## src/rtl/matmul_engine.sv

```systemverilog
// Sequential C = A x B engine over a single-port data memory; one MAC per three cycles.
// Operand dims and base addresses are latched at start so the inputs may change freely during a run.
module matmul_engine #(
  parameter int WIDTH  = 8,
  parameter int ADDR_W = 8,
  parameter int DIM_W  = 4
) (
  input  logic              Clk,
  input  logic              Rst_n,
  input  logic              start,
  input  logic [DIM_W-1:0]  dimM,
  input  logic [DIM_W-1:0]  dimK,
  input  logic [DIM_W-1:0]  dimN,
  input  logic [ADDR_W-1:0] baseA,
  input  logic [ADDR_W-1:0] baseB,
  input  logic [ADDR_W-1:0] baseC,
  input  logic [WIDTH-1:0]  mem_rdata,
  output logic [ADDR_W-1:0] mem_addr,
  output logic              mem_read,
  output logic              mem_write,
  output logic [WIDTH-1:0]  mem_wdata,
  output logic              busy,
  output logic              done
);

  typedef enum logic [2:0] {IDLE, RDA, RDB, MAC, WRC, DONE} state_t;

  state_t              state_q, state_d;
  logic [DIM_W-1:0]    dim_m_q, dim_m_d, dim_k_q, dim_k_d, dim_n_q, dim_n_d;
  logic [ADDR_W-1:0]   base_a_q, base_a_d, base_b_q, base_b_d, base_c_q, base_c_d;
  logic [DIM_W-1:0]    i_q, i_d, j_q, j_d, k_q, k_d;
  logic [WIDTH-1:0]    acc_q, acc_d, a_q, a_d;

  // Full-width index products, then wrapped into the address space.
  logic [2*DIM_W-1:0]  ik_prod, kn_prod, in_prod;
  logic [ADDR_W-1:0]   addr_a, addr_b, addr_c;
  logic                k_last, j_last, i_last;

  assign ik_prod = {{DIM_W{1'b0}}, i_q} * {{DIM_W{1'b0}}, dim_k_q};
  assign kn_prod = {{DIM_W{1'b0}}, k_q} * {{DIM_W{1'b0}}, dim_n_q};
  assign in_prod = {{DIM_W{1'b0}}, i_q} * {{DIM_W{1'b0}}, dim_n_q};
  assign addr_a  = base_a_q + ADDR_W'(ik_prod) + ADDR_W'(k_q);
  assign addr_b  = base_b_q + ADDR_W'(kn_prod) + ADDR_W'(j_q);
  assign addr_c  = base_c_q + ADDR_W'(in_prod) + ADDR_W'(j_q);
  assign k_last  = (k_q == dim_k_q - DIM_W'(1));
  assign j_last  = (j_q == dim_n_q - DIM_W'(1));
  assign i_last  = (i_q == dim_m_q - DIM_W'(1));

  always_comb begin
    state_d   = state_q;
    dim_m_d   = dim_m_q;
    dim_k_d   = dim_k_q;
    dim_n_d   = dim_n_q;
    base_a_d  = base_a_q;
    base_b_d  = base_b_q;
    base_c_d  = base_c_q;
    i_d       = i_q;
    j_d       = j_q;
    k_d       = k_q;
    acc_d     = acc_q;
    a_d       = a_q;
    mem_addr  = '0;
    mem_read  = 1'b0;
    mem_write = 1'b0;
    mem_wdata = '0;
    busy      = (state_q != IDLE);
    done      = 1'b0;
    case (state_q)
      IDLE: begin
        if (start) begin
          dim_m_d  = dimM;
          dim_k_d  = dimK;
          dim_n_d  = dimN;
          base_a_d = baseA;
          base_b_d = baseB;
          base_c_d = baseC;
          i_d      = '0;
          j_d      = '0;
          k_d      = '0;
          acc_d    = '0;
          state_d  = (dimM == '0 || dimK == '0 || dimN == '0) ? DONE : RDA;
        end
      end
      RDA: begin
        mem_read = 1'b1;
        mem_addr = addr_a;
        state_d  = RDB;
      end
      RDB: begin
        a_d      = mem_rdata;
        mem_read = 1'b1;
        mem_addr = addr_b;
        state_d  = MAC;
      end
      MAC: begin
        acc_d = acc_q + a_q * mem_rdata;
        if (k_last) begin
          state_d = WRC;
        end else begin
          k_d     = k_q + DIM_W'(1);
          state_d = RDA;
        end
      end
      WRC: begin
        mem_write = 1'b1;
        mem_addr  = addr_c;
        mem_wdata = acc_q;
        acc_d     = '0;
        k_d       = '0;
        if (j_last) begin
          j_d = '0;
          i_d = i_q + DIM_W'(1);
        end else begin
          j_d = j_q + DIM_W'(1);
        end
        state_d = (i_last && j_last) ? DONE : RDA;
      end
      DONE: begin
        done    = 1'b1;
        state_d = IDLE;
      end
      default: state_d = IDLE;
    endcase
  end

  always_ff @(posedge Clk or negedge Rst_n) begin
    if (!Rst_n) begin
      state_q  <= IDLE;
      dim_m_q  <= '0;
      dim_k_q  <= '0;
      dim_n_q  <= '0;
      base_a_q <= '0;
      base_b_q <= '0;
      base_c_q <= '0;
      i_q      <= '0;
      j_q      <= '0;
      k_q      <= '0;
      acc_q    <= '0;
      a_q      <= '0;
    end else begin
      state_q  <= state_d;
      dim_m_q  <= dim_m_d;
      dim_k_q  <= dim_k_d;
      dim_n_q  <= dim_n_d;
      base_a_q <= base_a_d;
      base_b_q <= base_b_d;
      base_c_q <= base_c_d;
      i_q      <= i_d;
      j_q      <= j_d;
      k_q      <= k_d;
      acc_q    <= acc_d;
      a_q      <= a_d;
    end
  end

endmodule

```

## config.mk

```make
export PLATFORM = asap7
export DESIGN_NAME = matmul_engine
export DESIGN_NICKNAME = d
export VERILOG_FILES = /design/src/rtl/matmul_engine.sv
export SDC_FILE = /design/constraint.sdc
export NUM_CORES = 1
export LEC_CHECK = 0
export ABC_AREA = 1
export BUFFER_PORTS_ARGS = -buffer_cell BUFx2_ASAP7_75t_R
export CAP_MARGIN = 40
export CORE_MARGIN = 1
export CORE_UTILIZATION = 32
export CORNER = BC
export CTS_CLUSTER_SIZE = 16
export DETAILED_ROUTE_END_ITERATION = 10
export PLACE_DENSITY = 0.59
export REMOVE_ABC_BUFFERS = 1
export SLEW_MARGIN = 10
export SYNTH_ARGS = -nofsm -noshare
export SYNTH_HDL_FRONTEND = slang
export SYNTH_SLANG_ARGS = --single-unit
```

## constraint.sdc

```tcl
# times in ps, capacitances in fF
create_clock -name Clk -period 499 [get_ports Clk]
set_input_delay 124.75 -clock Clk [delete_from_list [all_inputs] [get_ports Clk]]
set_output_delay 124.75 -clock Clk [all_outputs]
set_load 1 [all_outputs]
```

==> impl_metrics.json <==
{
  "fin_cells": 1121,
  "min_path_type": "flip-flop to flip-flop",
  "wl_per_cell_um": 1.907,
  "pin_count": 67,
  "finalSetupViolCount": 5,
  "layout-drive-gt1-share": 0.3353,
  "setup.worst_path.class": "flip-flop to primary output",
  "slew_violations": 0,
  "internal_power_uw": 443.0,
  "cts-hold-fix-buffers": 0,
  "die_area_um2": 383.3,
  "p_seq_frac": 0.259,
  "path_clk_slew_ps": 19,
  "wl_m3_um": 1096,
  "place.gp.congestion": 0.5627,
  "grt_remaining_overflow": 0,
  "yosysSeqAreaShare": 0.2569,
  "crit_arrival_ps": 432,
  "dpl_cell_area_um2": 114.2,
  "yosys_warnings": 1,
  "fin_skew_ps": 3.261,
  "vdd_ir_drop_max_mv": 2.190,
  "cp_max_fo": 4,
  "rows": 64,
  "finalCritPeriodShare": 1.115,
  "final_area_um2": 118.2,
  "die_x_um": 19.58,
  "diodes": 0,
  "finalWorstSetupSlack_ps": -57.59,
  "finalPower_uw": 701.8,
  "nets": 1090,
  "relSlewSlack": 0.5869,
  "pre_cts_slack_ps": -24.68,
  "dp.final_hpwl_um": 1743,
  "initial_utilization": 0.3260,
  "antenna_left": 0,
  "first_global_vias": 6725,
  "m4WireLength_um": 159,
  "grt_max_degree": 60,
  "fmax_mhz": 1797,
  "status": "finished with violations",
  "synthTopCellsByArea": "DFFASRHQNx1 26%, FAx1 11%, XOR2x2 8.6%",
  "rsz0062_at_grt": "yes",
  "syn_area_um2": 98.87,
  "yosysMostFrequentCell": "INVx1",
  "worst_setup_path_start_kind": "flip-flop",
  "core_um2": 303.3,
  "power.leakage_uw": 0.08236,
  "end_kind": "primary output",
  "yosys.area.top_type_share": 0.2569,
  "tritoncts": "built",
  "via_per_inst": 6.366,
  "synth_commonest_cells": "134 x INVx1, 81 x NAND2x1, 70 x NOR2x1, 67 x DFFASRHQNx1, 55 x FAx1",
  "fill_cells": 1565,
  "grtUsageTotal": 0.06989,
  "clock-sinks": 67,
  "power.share.clock": 0.222,
  "grt_pass1_wl_um": 3402,
  "drc_errors": 0,
  "worst_pin_slew_ps": 132.2,
  "ys_async_sr_fraction": 1.000,
  "h-tree-depth": 3,
  "violations": "setup timing",
  "clockBufferDepth": 2,
  "comb_power_share": 0.519,
  "drv_cap": 0,
  "clockRootBuffer": "BUFx4",
  "cts_buffers": 9,
  "drt_iter0_markers": 192,
  "synth_seq_cells": 67,
  "dp.cells": 1087,
  "dr.pass1.iters": 6,
  "yosysUniqueCellTypes": 41,
  "powerDensity_nw_per_um2": 5938,
  "routed_wl_um": 2138,
  "clk-insertion-delay-late_ps": 49,
  "fin_crit_ps": 556.6,
  "cp.required_ps": 374,
  "synth_ff_type": "DFFASRHQNx1",
  "synth_area_leader_cell": "DFFASRHQNx1",
  "num_vias": 7136,
  "finalHoldViolCount": 0,
  "syn-mean-instance-area_um2": 0.1253,
  "synth_cells": 789,
  "fin_hold_ws_ps": 49.74,
  "port_buffers": 66,
  "rr_worst_depth": 16,
  "fp.dieH_um": 19.58,
  "netSwitchingFraction": 0.3686,
  "wl_m2_um": 834,
  "syn_to_final_growth_pct": 19.54,
  "hold_depth": 2,
  "p_sw_uw": 258.7
}
-- per-stage QoR --
stage | TNS [ps] | utilization
final | -224.9 | 0.3897
after global routing | -311.6 | 0.3897
after CTS | -218.1 | 0.3863
after detailed placement | -50.07 | 0.3767
after global placement | -37.18 | 0.3756
after floorplan | -59.11 | -
-- path summary, 6_finish.rpt --
kind / from / end / slack, ps
min: a_q[7] / a_q[7] / 50
max: i_q[1] / mem_addr[7] / -58
max reg2reg: a_q[3] / acc_q[7] / 43
min reg2reg: a_q[7] / a_q[7] / 50
min in group asynchronous: Rst_n / dim_m_q[1] / 90
max in group asynchronous: Rst_n / a_q[6] / 339
-- state kept, by name (all words and copies together) (netlist names) --
register,flops
acc_q,8
base_a_q,8
j_q,4
dim_n_q,4
base_b_q,8
k_q,4
state_q,3
a_q,8
base_c_q,8
i_q,4
dim_m_q,4
dim_k_q,4
-- area by class of cell --
type                       instances  area, um^2  share of cell area
clock buffer                      11       1.327             0.01123
clock inverter                     5      0.4228            0.003578
inverter                         144       6.546             0.05539
multi-input combinational        546       64.53              0.5460
sequential                        67       25.40              0.2149
tap                              128       3.732             0.03158
tie                               67       2.931             0.02480
timing repair buffer             153       13.30              0.1125
-- cells in the final DEF, fill, tap and decap left out, types with 23 or more instances in the layout --
cell type    instances
AND3x1              51
AO21x1              49
AOI21x1             23
BUFx2               62
BUFx3               79
DFFASRHQNx1         67
FAx1                55
INVx1              131
NAND2x1             77
NOR2x1              67
OA21x2              33
TIEHIx1             67
XOR2x2              53
-- layer usage --
metal,global-route usage,vias up,share of wire
M4,0.01511,46,0.074
M2,0.1625,4095,0.39
M5,0.01472,0,0.022
M1,-,2688,-
M7,0,-,0
M6,0,0,0
M3,0.1465,307,0.51
-- power by group through the flow --
stage | clock (uW) | sequential [uW] | combinational, uW
6_report | 156 | 182 | 364
3_5_place_dp | 0 | 187 | 364
2_1_floorplan | 0 | 186 | 302
5_1_grt | 164 | 183 | 380
3_3_place_gp | 0 | 187 | 363
4_1_cts | 158 | 182 | 366
-- worst max-delay path, stage by stage, from the launching register on --
cell         delay (ps)
DFFASRHQNx1          53
BUFx3                24
BUFx6f               15
NOR2x2                7
XOR2x2               26
XOR2x2               27
FAx1                 38
INVx1                14
NAND2x1              18
FAx1                 18
INVx1                13
FAx1                 18
BUFx3                18
MAJx2                18
OAI21x1              11
AND2x2               16
NOR2x1                9
AOI21x1              15
NAND2x2               7
BUFx3                13
-- cell families after synthesis --
| group | synth area share |
|---|---|
| AO/OA/AOI/OAI | 0.1665 |
| XOR/XNOR | 0.1125 |
| adder cells (fa/ha/maj) | 0.1175 |
| buffers and inverters | 0.09409 |
| flip-flops | 0.2569 |
| other | 0.0004424 |
| AND/OR/NAND/NOR | 0.2520 |
-- timing repair --
action | 4_1_cts | 5_1_grt
pin swaps | 22 | 15
setup endpoints to repair | 5 | 5
setup buffers | 10 | 8
gates resized for setup | 10 | 7
(Power assumes the default switching activity.)
